[config.mk]
export PLATFORM = asap7
export DESIGN_NAME = bus_arbiter
export DESIGN_NICKNAME = d
export VERILOG_FILES = /design/src/rtl/bus_pkg.sv /design/src/rtl/bus_arbiter_rr_pick.sv /design/src/rtl/bus_arbiter.sv
export SDC_FILE = /design/constraint.sdc
export NUM_CORES = 1
export LEC_CHECK = 0
export BUFFER_PORTS_ARGS = -buffer_cell BUFx2_ASAP7_75t_R
export CORE_ASPECT_RATIO = 1.1
export CORE_MARGIN = 1.5
export CORE_UTILIZATION = 35
export CORNER = BC
export DETAILED_ROUTE_END_ITERATION = 12
export PLACE_DENSITY = 0.71
export SLEW_MARGIN = 20
export SYNTH_ARGS = -nofsm -noshare
export SYNTH_HDL_FRONTEND = slang
export SYNTH_SLANG_ARGS = --single-unit
[constraint.sdc]
# times in ps, capacitances in fF
create_clock -name clk_i -period 537 [get_ports clk_i]
set_clock_uncertainty 15 [all_clocks]
set_input_delay 26.85 -clock clk_i [delete_from_list [all_inputs] [get_ports clk_i]]
set_output_delay 26.85 -clock clk_i [all_outputs]
set_load 1 [all_outputs]
[src/rtl/bus_pkg.sv]
// Shared system-bus definitions: strobe/direction encodings, default widths
// and the arbiter state type used by bus_arbiter and bus_addr_dec.
package bus_pkg;

  localparam logic BUS_READ   = 1'b1;
  localparam logic BUS_WRITE  = 1'b0;
  localparam logic AS_ENABLE  = 1'b0;
  localparam logic AS_DISABLE = 1'b1;

  localparam int BUS_ADDR_WIDTH  = 32;
  localparam int BUS_DATA_WIDTH  = 32;
  localparam int BUS_NUM_MASTERS = 4;

  typedef enum logic {
    ARB_IDLE  = 1'b0,
    ARB_OWNED = 1'b1
  } arb_state_t;

endpackage

[src/rtl/bus_arbiter_rr_pick.sv]
// Combinational round-robin selector: first set request found searching
// upward from ptr+1 (wrapping), returned one-hot with a valid flag.
module rr_pick
  import bus_pkg::*;
#(
  parameter int N  = 4,
  parameter int PW = $clog2(N)
) (
  input  logic [N-1:0]  req,
  input  logic [PW-1:0] ptr,
  output logic [N-1:0]  grant,
  output logic          valid
);

  logic [PW-1:0] idx;

  always_comb begin
    grant = '0;
    valid = 1'b0;
    idx   = '0;
    // k == N wraps back to ptr itself, so ptr has lowest priority
    for (int k = 1; k <= N; k++) begin
      idx = PW'((int'(ptr) + k) % N);
      if (!valid && req[idx]) begin
        grant[idx] = 1'b1;
        valid      = 1'b1;
      end
    end
  end

endmodule

[src/rtl/bus_arbiter.sv]
// Round-robin bus arbiter with registered, request-held grant and a
// combinational master-to-slave mux driven by the current owner.
module bus_arbiter
  import bus_pkg::*;
#(
  parameter int NUM_MASTERS = BUS_NUM_MASTERS,
  parameter int ADDR_WIDTH  = BUS_ADDR_WIDTH,
  parameter int DATA_WIDTH  = BUS_DATA_WIDTH,
  parameter int MAX_HOLD    = 256,
  localparam int OW = $clog2(NUM_MASTERS),
  localparam int HW = $clog2(MAX_HOLD + 1)
) (
  input  logic                              clk_i,
  input  logic                              rst_n_i,
  input  logic [NUM_MASTERS-1:0]            m_req_i,
  output logic [NUM_MASTERS-1:0]            m_grnt_o,
  input  logic [NUM_MASTERS*ADDR_WIDTH-1:0] m_addr_i,
  input  logic [NUM_MASTERS-1:0]            m_as_n_i,
  input  logic [NUM_MASTERS-1:0]            m_rw_i,
  input  logic [NUM_MASTERS*DATA_WIDTH-1:0] m_wr_data_i,
  output logic [ADDR_WIDTH-1:0]             s_addr_o,
  output logic                              s_as_n_o,
  output logic                              s_rw_o,
  output logic [DATA_WIDTH-1:0]             s_wr_data_o,
  output logic [OW-1:0]                     bus_owner_o,
  output logic                              bus_busy_o,
  output logic                              arb_timeout_o,
  input  logic                              timeout_clr_i
);

  arb_state_t             state_reg;
  logic [NUM_MASTERS-1:0] grant_reg;
  logic [OW-1:0]          ptr_reg;
  logic [OW-1:0]          owner_reg;
  logic                   busy_reg;
  logic [HW-1:0]          hold_reg;
  logic                   timeout_reg;

  logic [NUM_MASTERS-1:0] pick_grant;
  logic                   pick_valid;
  logic [OW-1:0]          pick_idx;
  logic                   owner_req;
  logic                   others_waiting;

  // The pointer always equals the current owner while OWNED, so the same
  // selector serves both the idle pick and the zero-bubble handover.
  rr_pick #(
    .N  (NUM_MASTERS),
    .PW (OW)
  ) u_rr_pick (
    .req   (m_req_i),
    .ptr   (ptr_reg),
    .grant (pick_grant),
    .valid (pick_valid)
  );

  always_comb begin
    pick_idx = '0;
    for (int i = 0; i < NUM_MASTERS; i++) begin
      if (pick_grant[i]) pick_idx = pick_idx | OW'(i);
    end
  end

  assign owner_req      = m_req_i[owner_reg];
  assign others_waiting = |(m_req_i & ~grant_reg);

  always_ff @(posedge clk_i or negedge rst_n_i) begin
    if (!rst_n_i) begin
      state_reg   <= ARB_IDLE;
      grant_reg   <= '0;
      ptr_reg     <= OW'(NUM_MASTERS - 1);
      owner_reg   <= '0;
      busy_reg    <= 1'b0;
      hold_reg    <= '0;
      timeout_reg <= 1'b0;
    end else begin
      // A set further down overrides this clear in the same cycle.
      if (timeout_clr_i) timeout_reg <= 1'b0;
      case (state_reg)
        ARB_IDLE: begin
          hold_reg <= '0;
          if (pick_valid) begin
            grant_reg <= pick_grant;
            owner_reg <= pick_idx;
            ptr_reg   <= pick_idx;
            busy_reg  <= 1'b1;
            state_reg <= ARB_OWNED;
          end
        end
        ARB_OWNED: begin
          if (owner_req) begin
            if (others_waiting && hold_reg != HW'(MAX_HOLD)) begin
              hold_reg <= hold_reg + 1'b1;
              if (hold_reg == HW'(MAX_HOLD - 1)) timeout_reg <= 1'b1;
            end
          end else if (pick_valid) begin
            grant_reg <= pick_grant;
            owner_reg <= pick_idx;
            ptr_reg   <= pick_idx;
            hold_reg  <= '0;
          end else begin
            grant_reg <= '0;
            busy_reg  <= 1'b0;
            hold_reg  <= '0;
            state_reg <= ARB_IDLE;
          end
        end
        default: state_reg <= ARB_IDLE;
      endcase
    end
  end

  always_comb begin
    s_addr_o    = '0;
    s_as_n_o    = AS_DISABLE;
    s_rw_o      = BUS_READ;
    s_wr_data_o = '0;
    if (busy_reg) begin
      s_addr_o    = m_addr_i[owner_reg*ADDR_WIDTH +: ADDR_WIDTH];
      s_as_n_o    = m_as_n_i[owner_reg];
      s_rw_o      = m_rw_i[owner_reg];
      s_wr_data_o = m_wr_data_i[owner_reg*DATA_WIDTH +: DATA_WIDTH];
    end
  end

  assign m_grnt_o      = grant_reg;
  assign bus_owner_o   = owner_reg;
  assign bus_busy_o    = busy_reg;
  assign arb_timeout_o = timeout_reg;

endmodule

======== Word-level counts from Yosys, hierarchy flattened ========
Cells that the tools add are included.
operators by class
  $add $sub $neg .......................... 5
  $lt $le $gt $ge ......................... 9
  eq/ne operators ......................... 6
  shift operators ......................... 2
  mux-type cells .......................... 62
  bitwise gates (word level) .............. 6
  reduce and logical (&&, ||, !) cells .... 14
operator list
  kind                                                                                  count
  128-bit by 8-bit indexed part select with 32-bit output                               2
  32-bit 2-to-1 mux                                                                     2
  1-bit 2-to-1 mux                                                                      28
  4-bit 2-to-1 mux                                                                      7
  9-bit 2-to-1 mux                                                                      2
  9-bit case mux with 2 select lines                                                    1
  2-bit by 3-bit < comparator with 1-bit output (second input constant)                 5
  1-bit binary-select mux with 2-bit select                                             7
  2-bit 2-to-1 mux                                                                      6
  4-bit OR                                                                              3
  9-bit by 1-bit adder with 9-bit output (second input constant)                        1
  9-bit by 8-bit equality test with 1-bit output (second input constant)                1
  9-bit != test (second input constant)                                                 1
  1-bit demux with 2-bit select                                                         4
  2-bit by 1-bit greater-or-equal comparator with 1-bit output (second input constant)  4
  1-bit logical AND                                                                     8
  2-bit case mux with 2 select lines                                                    2
  4-bit case mux with 2 select lines                                                    1
  2-bit != test (second input constant)                                                 3
  2-bit by 1-bit adder with 2-bit output (second input constant)                        2
  2-bit adder (second input constant)                                                   2
  4-bit AND                                                                             1
  4-bit inverter                                                                        1
  1-bit case mux with 2 select lines                                                    2
  other kinds (6)                                                                       8
storage, ports and cells
  flip-flop bits (word level) ............. 20
  input bits .............................. 271
  output and inout port bits .............. 74
  word-level logic and storage cells ...... 111

======== Logic depth before layout (Yosys ltp) ========
Gate-level depths: netlist of the first run.
  depth in word-level cells ............... 19
  depth in mapped cells ................... 7

======== Cells and area by module ========
From an unflattened synthesis of the first run, not the netlist that was laid out.
second synthesis, totals
  cell total of the unflattened synthesis .. 566
  area, all modules ....................... 57.226 um^2
by module, submodules not included
  module       instances  cells an instance  area each (um^2)
  bus_arbiter  1          542                54.806
  rr_pick      1          24                 2.420

======== Least setup slack after synthesis of the first run ========
OpenSTA, ideal clock, no wires.
  kind .................................... flip-flop to output port
  start point ............................. register owner_reg[0], in the netlist bus_owner_o[0]
  end point ............................... output s_addr_o[0]
  arrival time ............................ 173.6 ps
  required time ........................... 495.2 ps
  setup slack ............................. 321.5 ps
  cell stages (with the launch flop) ...... 7
  buffers on the path ..................... 3
  path through ............................ DFFASRHQNx1 > INVx1 > BUFx2 > BUFx3 > BUFx2 > AO21x1 > OA211x2
on the way
  cells in the longest elaborated chain, start to end .. 2
RTL lines
  item                                                     RTL line            text
  from (decl)                                              bus_arbiter.sv:34   logic [OW-1:0] owner_reg;
  from (signal assigned)                                   bus_arbiter.sv:84   owner_reg <= pick_idx;
  from (signal assigned)                                   bus_arbiter.sv:98   owner_reg <= pick_idx;
  128-bit by 8-bit indexed part select with 32-bit output  bus_arbiter.sv:119  s_addr_o = m_addr_i[owner_reg*ADDR_WIDTH +: ADDR_WIDTH];
  32-bit 2-to-1 mux                                        bus_arbiter.sv:118  if (busy_reg) begin
  to (decl)                                                bus_arbiter.sv:21   output logic [ADDR_WIDTH-1:0] s_addr_o,
Every way passes these cells.

======== Final worst setup path of the first run ========
  start point ............................. register owner_reg[0], in the netlist bus_owner_o[0]
  end point ............................... output s_wr_data_o[29]
on the way
  cells in the longest elaborated chain, start to end .. 2
RTL lines
  item                                                     RTL line            text
  128-bit by 8-bit indexed part select with 32-bit output  bus_arbiter.sv:122  s_wr_data_o = m_wr_data_i[owner_reg*DATA_WIDTH +: DATA_WIDTH];
  32-bit 2-to-1 mux                                        bus_arbiter.sv:118
  to (decl)                                                bus_arbiter.sv:24   output logic [DATA_WIDTH-1:0] s_wr_data_o,
Every way passes these cells.

==> results.py, run 1 <==
metrics = {
    "status": {
        "status": "finished clean",
    },
    "power_and_ir_drop": {
        "switching_share_pct": 40.4,
        "total_power_mw": 1.09,
        "switchingPower_uw": 440,
        "powerDensity_mw_per_mm2": 13100,
        "combPwrFrac_pct": 89.2,
        "vdd_drop_max_uv": 2980,
        "power.internal_uw": 650,
        "p_leak_nw": 54.2,
        "seq_power_share_pct": 7.8,
        "pwr-share-clk_pct": 3.0,
    },
    "sta": {
        "max_freq_ghz": 2.78,
        "finalHoldViolCount": 0,
        "worst_slew_pin_slew_ps": 200,
        "fin_ws_ps": 177,
        "slew_headroom_pct": 37.6,
        "finalCritPeriodShare_pct": 67.1,
        "drv_slew": 0,
        "min_period_ps": 360,
        "setup_tns_ps": 0,
        "finalSetupViolCount": 0,
        "rsz0062_at_grt": "false",
    },
    "route": {
        "vias": 6660,
        "antenna_left": 0,
        "routed_wl_um": 2410,
        "drc": 0,
        "vias_per_cell": 6.75,
        "drt-pass1-iter-count": 4,
        "m4_length_um": 422,
        "drt-m2-wl_um": 736,
        "wl_per_cell_um": 2.44,
        "drt_iter0_markers": 248,
        "m3WireLength_um": 956,
    },
    "synthesis": {
        "synth_seq_area_share_pct": 13.3,
        "synth_cells": 562,
        "yosysWarningCount": 1,
        "synth_seq_cells": 20,
        "synthDistinctLibCells": 31,
        "syn-mean-instance-area_sq_um": 0.101,
        "syn_area_sq_um": 56.9,
    },
    "finish": {
        "stdcell_area_sq_um": 83.4,
        "syn2layout_area_growth_pct": 46.6,
        "largest_reg_flops": 9,
        "n_antenna_cell": 0,
        "fin_nets": 1161,
        "drive_gt1_share_pct": 73.0,
        "fin_cells": 987,
    },
    "floorplanning": {
        "core_sq_um": 160,
        "start_util_pct": 35.5,
        "io_pins": 345,
        "rows": 49,
        "die_area_sq_um": 248,
        "die_y_um": 16.4,
        "die_w_um": 15.2,
    },
    "clock_tree": {
        "clk_pin_slew_ps": 17,
        "clkLatencyLatePin_ps": 39,
        "htree_num_levels": 1,
        "clock_tree.root_cell": "BUFx4",
        "ctsHoldBuffers": 8,
        "cts_resized": 0,
        "ctsLongestPathBuffers": 2,
        "cts_setup_buffers": 0,
        "cts_tree": "done",
        "clock_sinks": 20,
        "cts_made_buffers": 3,
    },
    "critical_path": {
        "r2r-start": "bus_owner_o[1]$_DFFE_PN0P_",
        "critPathLaunchType": "register",
        "worstSetupPathType": "reg -> out",
        "reg2reg_depth": 6,
        "cp-end-kind": "output port",
        "crit_required_ps": 495,
        "reg2reg_setup_slack_ps": 270,
        "cp_max_fo": 89,
        "arrival_ps": 318,
        "r2r_end": "arb_timeout_o$_DFF_PN0_",
    },
    "worst_hold_path": {
        "hold_end": "state_reg$_DFF_PN0_",
        "hold_path_class": "in -> reg",
        "hold_path.startpoint": "m_req_i[2]",
        "hold_depth": 2,
    },
    "placed_design": {
        "pre_cts_ws_ps": 253,
        "dpl.cell_count": 974,
        "place.gp.congestion": 0.627,
        "dpl.hpwl_um": 1950,
        "dpl_cell_area_sq_um": 82.1,
        "portBuffers": 344,
    },
    "global_routing": {
        "grt_pass1_wl_um": 3420,
        "grt_pass1_vias": 5930,
        "grt_max_degree": 141,
        "grt.overflow.total": 0,
        "grtUsageTotal_pct": 10.9,
    },
    "flow_run": {
        "maxCapViolations": 0,
    },
}
[cells in the final DEF, fill, tap and decap left out, types with 5 or more instances in the layout]
master,instances
AND3x1,5
OA211x2,71
OR2x2,65
NOR2x1,6
BUFx2,352
OAI21x1,5
OA21x2,9
AO21x1,138
INVx1,21
NAND2x1,10
TIEHIx1,20
DFFASRHQNx1,20
AND2x2,133
[metrics by stage]
stage | util [%] | hold slack, ps
floorplan | - | -13.9
global placement | 51.3 | 18.2
detailed placement | 51.3 | 18.1
CTS | 51.9 | 8.75
global route | 52.1 | 8.64
finish | 52.1 | 9.24
[power groups by stage]
stage / Combinational [mW] / Clock, mW / Sequential (mW)
after floorplan: 0.776 / 0 / 0.0823
after global placement: 0.958 / 0 / 0.0855
after detailed placement: 0.958 / 0 / 0.0859
after CTS: 0.961 / 0.0336 / 0.0846
after global routing: 1.01 / 0.0356 / 0.0857
final: 0.972 / 0.0329 / 0.0846
[kinds of logic (layout without fill, tap and decap cells)]
group | count (synthesis) | in the layout | share of synthesized area, %
AO/OA/AOI/OAI | 230 | 230 | 40.5
XOR/XNOR | 5 | 5 | 1.44
adder cells (fa/ha/maj) | 1 | 1 | 0.231
buffers and inverters | 76 | 384 | 8.90
flip-flops | 20 | 20 | 13.3
other | 1 | 20 | 0.0769
AND/OR/NAND/NOR | 229 | 229 | 35.6
[synthesized netlist by cell type, drive strengths merged]
cell type  number  area (sq um)
XNOR2           2         0.335
OAI21           5         0.583
BUF            54          4.10
OAI22           1         0.146
NOR3            1         0.160
AND4            2         0.204
TIEHI           1        0.0437
AO21          138          12.1
AND2          133          11.6
XOR2            3         0.481
OA21            9         0.919
AO211           1         0.233
MAJ             1         0.131
AND3            5         0.437
AOI21           1         0.117
OR2            66          5.80
DFFASRHQN      20          7.58
AOI22           2         0.292
OA211          71          8.28
INV            22         0.962
OA31            1         0.219
OR3             2         0.175
OR4             3         0.306
AO221           1         0.146
NOR2            6         0.525
NAND2          10         0.875
OR5             1         0.117
[cell type report]
type | count | area [sq um]
clock inverter | 1 | 0.0729
tie | 20 | 0.875
timing repair buffer | 358 | 26.5
multi-input combinational | 465 | 44.2
clock buffer | 3 | 0.306
fill | 898 | 76.6
sequential | 20 | 7.58
tap | 98 | 2.86
inverter | 22 | 0.977
[critical path: stages (launching register included)]
cell and delay, ps:
DFFASRHQNx1 49, INVx2 43, BUFx6f 36, AO21x1 38
OR2x2 16, OA211x2 26, BUFx2 16
[metal layers]
| layer | vias to the layer above | share of wire [%] | GRT usage, % |
|---|---|---|---|
| M5 | 0 | 12 | 6.41 |
| M7 | - | 0 | 0 |
| M6 | 0 | 0 | 0 |
| M1 | 2570 | - | - |
| M4 | 225 | 18 | 6.68 |
| M2 | 3235 | 31 | 21.2 |
| M3 | 630 | 40 | 19.8 |
[worst max path at each step]
stage,startpoint,end,cells after the start
after floorplan,bus_owner_o[0]$_DFFE_PN0P_,s_addr_o[0],6
final,bus_owner_o[0]$_DFFE_PN0P_,s_wr_data_o[29],6
after global placement,bus_owner_o[0]$_DFFE_PN0P_,s_wr_data_o[18],6
after detailed placement,bus_owner_o[0]$_DFFE_PN0P_,s_wr_data_o[18],6
after global routing,bus_owner_o[0]$_DFFE_PN0P_,s_addr_o[12],6
after CTS,bus_owner_o[0]$_DFFE_PN0P_,s_wr_data_o[18],6
(Power assumes the default switching activity.)
==> run 2: changes to the inputs <==
- PLACE_DENSITY: 0.71 -> 0.73
- clock period: 537 -> 320 ps (I/O delays scaled with it)
==> run 2 against run 1 <==
Compared with the run above: final cell count is 0.71% higher; global-route usage barely moved; worst setup slack worse by 140 ps; combinational power is 67% higher; die area unchanged; routed wire length rose by 0.87%; clock power grew 71%; via count is 1.3% higher; core utilization grew 0.33 points; final area rose by 0.63%; register-to-register slack worse by 190 ps.
==> results.py, run 2 (synthesis results as in run 1) <==
metrics = {
    "status": {
        "status": "finished clean",
    },
    "route": {
        "routed_wl_um": 2430,
        "drt_iter0_markers": 209,
        "wl_per_cell_um": 2.45,
        "drt-pass1-iter-count": 4,
        "drc": 0,
        "antenna_left": 0,
        "vias_per_cell": 6.78,
        "vias": 6744,
    },
    "worst_hold_path": {
        "hold_path.startpoint": "m_req_i[0]",
        "hold_path_class": "in -> reg",
        "hold_depth": 5,
        "hold_end": "m_grnt_o[0]$_DFFE_PN0P_",
    },
    "clock_tree": {
        "ctsHoldBuffers": 10,
        "ctsLongestPathBuffers": 2,
        "clock_tree.root_cell": "BUFx4",
        "cts_setup_buffers": 0,
        "clkLatencyLatePin_ps": 40,
        "cts_made_buffers": 3,
        "cts_tree": "done",
        "clock_sinks": 20,
        "htree_num_levels": 1,
        "cts_resized": 0,
        "clk_pin_slew_ps": 18,
    },
    "sta": {
        "min_period_ps": 288,
        "drv_slew": 0,
        "rsz0062_at_grt": "false",
        "slew_headroom_pct": 50.3,
        "worst_slew_pin_slew_ps": 159,
        "finalCritPeriodShare_pct": 89.9,
        "hold_ws_ps": 0.506,
        "max_freq_ghz": 3.47,
        "setup_tns_ps": 0,
        "finalHoldViolCount": 0,
        "finalSetupViolCount": 0,
    },
    "critical_path": {
        "crit_chain": "BUFx6f -> BUFx6f -> AND2x2 -> AO21x1 -> OR2x2 -> OA211x2 -> BUFx2",
        "path_delay_family": "buffers and inverters",
        "r2r-start": "bus_owner_o[0]$_DFFE_PN0P_",
        "cp_max_fo": 73,
        "path_depth": 7,
        "critPathMaxStageDelay_ps": 49,
        "reg2reg_depth": 6,
        "critPathBufInv": 3,
        "crit_required_ps": 289,
        "worstSetupPathType": "reg -> out",
        "r2r_end": "ptr_reg[0]$_DFFE_PN1P_",
        "crit_top_cell": "BUFx6f",
        "reg2reg_setup_slack_ps": 83,
        "arrival_ps": 257,
        "cp_slowest_cell": "DFFASRHQNx1",
        "cp-end-kind": "output port",
        "critPathLaunchType": "register",
    },
    "floorplanning": {
        "die_y_um": 16.4,
        "rows": 49,
        "die_area_sq_um": 248,
        "core_sq_um": 160,
        "io_pins": 345,
        "die_w_um": 15.2,
        "start_util_pct": 35.5,
    },
    "power_and_ir_drop": {
        "p_leak_nw": 54.6,
        "powerDensity_mw_per_mm2": 21600,
        "total_power_mw": 1.82,
        "vdd_drop_max_uv": 5500,
    },
    "finish": {
        "n_antenna_cell": 0,
        "multiInputGateArea_sq_um": 44.2,
        "syn2layout_area_growth_pct": 47.6,
        "final_common_cell": "BUFx2",
        "seq_area_sq_um": 7.58,
        "fin_cells": 994,
        "layout_common_cells": "354 x BUFx2, 138 x AO21x1, 133 x AND2x2, 71 x OA211x2, 65 x OR2x2",
        "drive_gt1_share_pct": 73.2,
        "fillers": 964,
        "fin_nets": 1168,
        "largest_reg_flops": 9,
    },
    "global_routing": {
        "grt_max_degree": 74,
        "grtUsageTotal_pct": 10.9,
        "grt.overflow.total": 0,
        "grt_pass1_vias": 6023,
        "grt_pass1_wl_um": 3420,
    },
    "placed_design": {
        "place.gp.congestion": 0.652,
        "portBuffers": 344,
        "dpl.cell_count": 980,
        "dpl.hpwl_um": 1970,
    },
    "flow_run": {
        "maxCapViolations": 0,
    },
}
-- run 2: per-stage QoR --
| step | utilization (%) | setup slack (ps) | cell area (sq um) |
|---|---|---|---|
| final | 52.4 | 32.2 | 83.9 |
| after CTS | 52.4 | 29.1 | 83.9 |
| after global routing | 52.4 | 22.5 | 83.9 |
| after global placement | 51.7 | 76.7 | 82.8 |
| after detailed placement | 51.7 | 74.0 | 82.8 |
| after floorplan | - | 115 | 57.7 |
-- run 2: layer usage --
metal,up-vias,wire length (um),share of wire (%),track usage (%)
M1,2584,-,-,-
M2,3273,742,31,21.5
M3,656,925,38,19.0
M4,231,430,18,6.66
M5,0,334,14,7.27
M6,0,0,0,0
M7,-,0,0,0
-- run 2: layout make-up --
| cell class | instances | share of cell area (%) |
|---|---|---|
| Tie cell | 20 | 1.04 |
| Clock inverter | 1 | 0.0869 |
| Tap cell | 98 | 3.41 |
| Multi-Input combinational cell | 465 | 52.7 |
| Sequential cell | 20 | 9.03 |
| Clock buffer | 3 | 0.365 |
| Inverter | 22 | 1.16 |
| Timing Repair Buffer | 365 | 32.2 |
-- run 2: worst max path at each step --
stage	startpoint	end
final	bus_owner_o[0]$_DFFE_PN0P_	s_addr_o[13]
after global routing	bus_owner_o[0]$_DFFE_PN0P_	s_wr_data_o[30]
after CTS	bus_owner_o[0]$_DFFE_PN0P_	s_addr_o[12]
after detailed placement	bus_owner_o[0]$_DFFE_PN0P_	s_addr_o[7]
after global placement	bus_owner_o[0]$_DFFE_PN0P_	s_addr_o[7]
after floorplan	bus_owner_o[0]$_DFFE_PN0P_	s_addr_o[0]
-- run 2: report_power, final --
part	total (mW)	internal [mW]	switching, mW
combinational	1.62	0.938	0.679
sequential	0.143	0.111	0.0321
clock	0.0564	0.0243	0.0321
total	1.82	1.07	0.743
-- run 2: worst register-to-register path: cells and delay by family (launching register included) --
kind | cells | stage delay (ps)
flip-flops | 1 | 49
buffers and inverters | 1 | 30
AND/OR/NAND/NOR | 3 | 86
AO/OA/AOI/OAI | 2 | 46
==> run 3: changes to the inputs <==
- CELL_PAD_IN_SITES_DETAIL_PLACEMENT: default -> 1
- CELL_PAD_IN_SITES_GLOBAL_PLACEMENT: default -> 1
- CORE_UTILIZATION: 35 -> 26
- PLACE_DENSITY: 0.73 -> default
- PLACE_DENSITY_LB_ADDON: default -> 0.1
==> run 3 against run 2 <==
Compared with the run above: final area is essentially flat; clock power up 0.7%; via count down 2.2%; final cell count up 1.2%; clock-buffer cell count did not move; maximum frequency fell by 7.3%; combinational power barely moved; die area rose by 28%; largest power group unchanged.
==> results.py, run 3 (synthesis results as in run 1) <==
metrics = {
    "power_and_ir_drop": {
        "p_leak_nw": 54.2,
        "vdd_drop_max_uv": 6000,
        "powerDensity_mw_per_mm2": 21700,
        "total_power_mw": 1.82,
    },
    "route": {
        "routed_wl_um": 2480,
        "m3WireLength_um": 895,
        "drc": 0,
        "wl_per_cell_um": 2.47,
        "vias": 6596,
        "drt-pass1-iter-count": 4,
        "m4_length_um": 296,
        "drt_iter0_markers": 115,
        "drt-m2-wl_um": 931,
        "vias_per_cell": 6.56,
        "antenna_left": 0,
    },
    "floorplanning": {
        "rows": 57,
        "die_y_um": 18.5,
        "die_w_um": 17.1,
        "die_area_sq_um": 317,
        "start_util_pct": 26.3,
        "io_pins": 345,
        "core_sq_um": 216,
    },
    "critical_path": {
        "reg2reg_setup_slack_ps": 80,
        "r2r-start": "bus_owner_o[0]$_DFFE_PN0P_",
        "critPathMaxStageDelay_ps": 55,
        "crit_required_ps": 289,
        "critPathLaunchType": "register",
        "cp_slowest_cell": "DFFASRHQNx1",
        "crit_chain": "BUFx6f -> AND2x2 -> AO21x1 -> OR2x2 -> OA211x2 -> BUFx2",
        "reg2reg_depth": 6,
        "cp_max_fo": 78,
        "r2r_end": "ptr_reg[0]$_DFFE_PN1P_",
        "cp-end-kind": "output port",
        "arrival_ps": 279,
        "worstSetupPathType": "reg -> out",
    },
    "clock_tree": {
        "clkLatencyLatePin_ps": 39,
        "cts_tree": "done",
        "clock_sinks": 20,
        "cts_made_buffers": 3,
        "clk_pin_slew_ps": 18,
        "cts_setup_buffers": 0,
        "clock_tree.root_cell": "BUFx4",
        "ctsLongestPathBuffers": 2,
        "htree_num_levels": 1,
        "cts_resized": 0,
    },
    "placed_design": {
        "place.gp.congestion": 0.558,
        "pre_cts_ws_ps": 76.9,
        "dpl.hpwl_um": 2010,
        "portBuffers": 344,
    },
    "sta": {
        "finalCritPeriodShare_pct": 97.0,
        "drv_slew": 0,
        "min_period_ps": 310,
        "rsz0062_at_grt": "false",
        "fin_ws_ps": 9.59,
        "worst_slew_pin_slew_ps": 200,
        "max_freq_ghz": 3.22,
        "finalSetupViolCount": 0,
        "finalHoldViolCount": 0,
        "setup_tns_ps": 0,
        "slew_headroom_pct": 37.4,
    },
    "finish": {
        "layout_common_cells": "352 x BUFx2, 138 x AO21x1, 133 x AND2x2, 71 x OA211x2, 65 x OR2x2",
        "n_antenna_cell": 0,
        "drive_gt1_share_pct": 73.1,
        "seq_area_sq_um": 7.58,
        "syn2layout_area_growth_pct": 47.6,
        "fillers": 1579,
        "fin_nets": 1164,
        "multiInputGateArea_sq_um": 44.2,
        "largest_reg_flops": 9,
        "final_common_cell": "BUFx2",
    },
    "worst_hold_path": {
        "hold_end": "m_grnt_o[1]$_DFFE_PN0P_",
        "hold_path_class": "in -> reg",
        "hold_path.startpoint": "m_req_i[1]",
        "hold_depth": 4,
    },
    "flow_run": {
        "maxCapViolations": 0,
    },
    "global_routing": {
        "grt_pass1_vias": 6660,
        "grtUsageTotal_pct": 9.02,
        "grt_max_degree": 96,
        "grt_pass1_wl_um": 3700,
        "grt.overflow.total": 0,
    },
    "status": {
        "status": "finished clean",
    },
}
[run 3: changes by cell type in the layout (fill, tap and decap cells not counted), sizes merged]
cell  delta
BUF      -4
[run 3: area by class of cell]
cell class	instances	area share, %
clock inverter	1	0.0868
timing repair buffer	361	31.7
multi-input combinational	465	52.6
tie	20	1.04
clock buffer	3	0.365
inverter	22	1.16
tap	114	3.96
sequential	20	9.03
[run 3: how the worst max path moves through the flow]
stage,from,end,cells past startpoint
after floorplan,bus_owner_o[0]$_DFFE_PN0P_,s_addr_o[0],6
after global placement,bus_owner_o[0]$_DFFE_PN0P_,bus_owner_o[1]$_DFFE_PN0P_,6
after detailed placement,bus_owner_o[0]$_DFFE_PN0P_,bus_owner_o[0]$_DFFE_PN0P_,6
after CTS,bus_owner_o[0]$_DFFE_PN0P_,s_wr_data_o[31],6
after global routing,bus_owner_o[0]$_DFFE_PN0P_,s_addr_o[2],6
final,bus_owner_o[0]$_DFFE_PN0P_,s_addr_o[2],6
[run 3: per-layer routing]
metal	GRT usage, %	share of wire, %	vias up
M7	0	0	-
M6	0	0	0
M5	7.18	14	0
M4	4.59	12	226
M3	14.3	36	504
M2	19.1	37	3290
M1	-	-	2576
[run 3: where the power goes]
part / switching [mW] / leakage (nW) / internal [mW]
clock network: 0.0326 / 0.277 / 0.0243
logic: 0.680 / 51.7 / 0.939
registers: 0.0329 / 2.18 / 0.111
[run 3: worst max-delay path, delay by kind of cell (launching register included)]
family	cells	cell delay, ps
AO/OA/AOI/OAI	2	41
buffers and inverters	2	40
flip-flops	1	55
AND/OR/NAND/NOR	2	57
[run 3: per-stage QoR]
stage          std cells  utilization, %  hold WS, ps  area [sq um]
2_1_floorplan        581               -        -24.8          57.7
3_3_place_gp         994            38.4         7.69          83.0
3_5_place_dp         994            38.4         7.93          83.0
4_1_cts             1006            38.9       0.0794          84.0
5_1_grt             1006            38.9         1.26          84.0
6_report            1006            38.9        0.455          84.0
[run 3: what timing repair did]
item | CTS | global route
endpoints found under the setup margin | 0 | 0
endpoints found under the hold margin | 22 | 0
hold buffers | 8 | 0
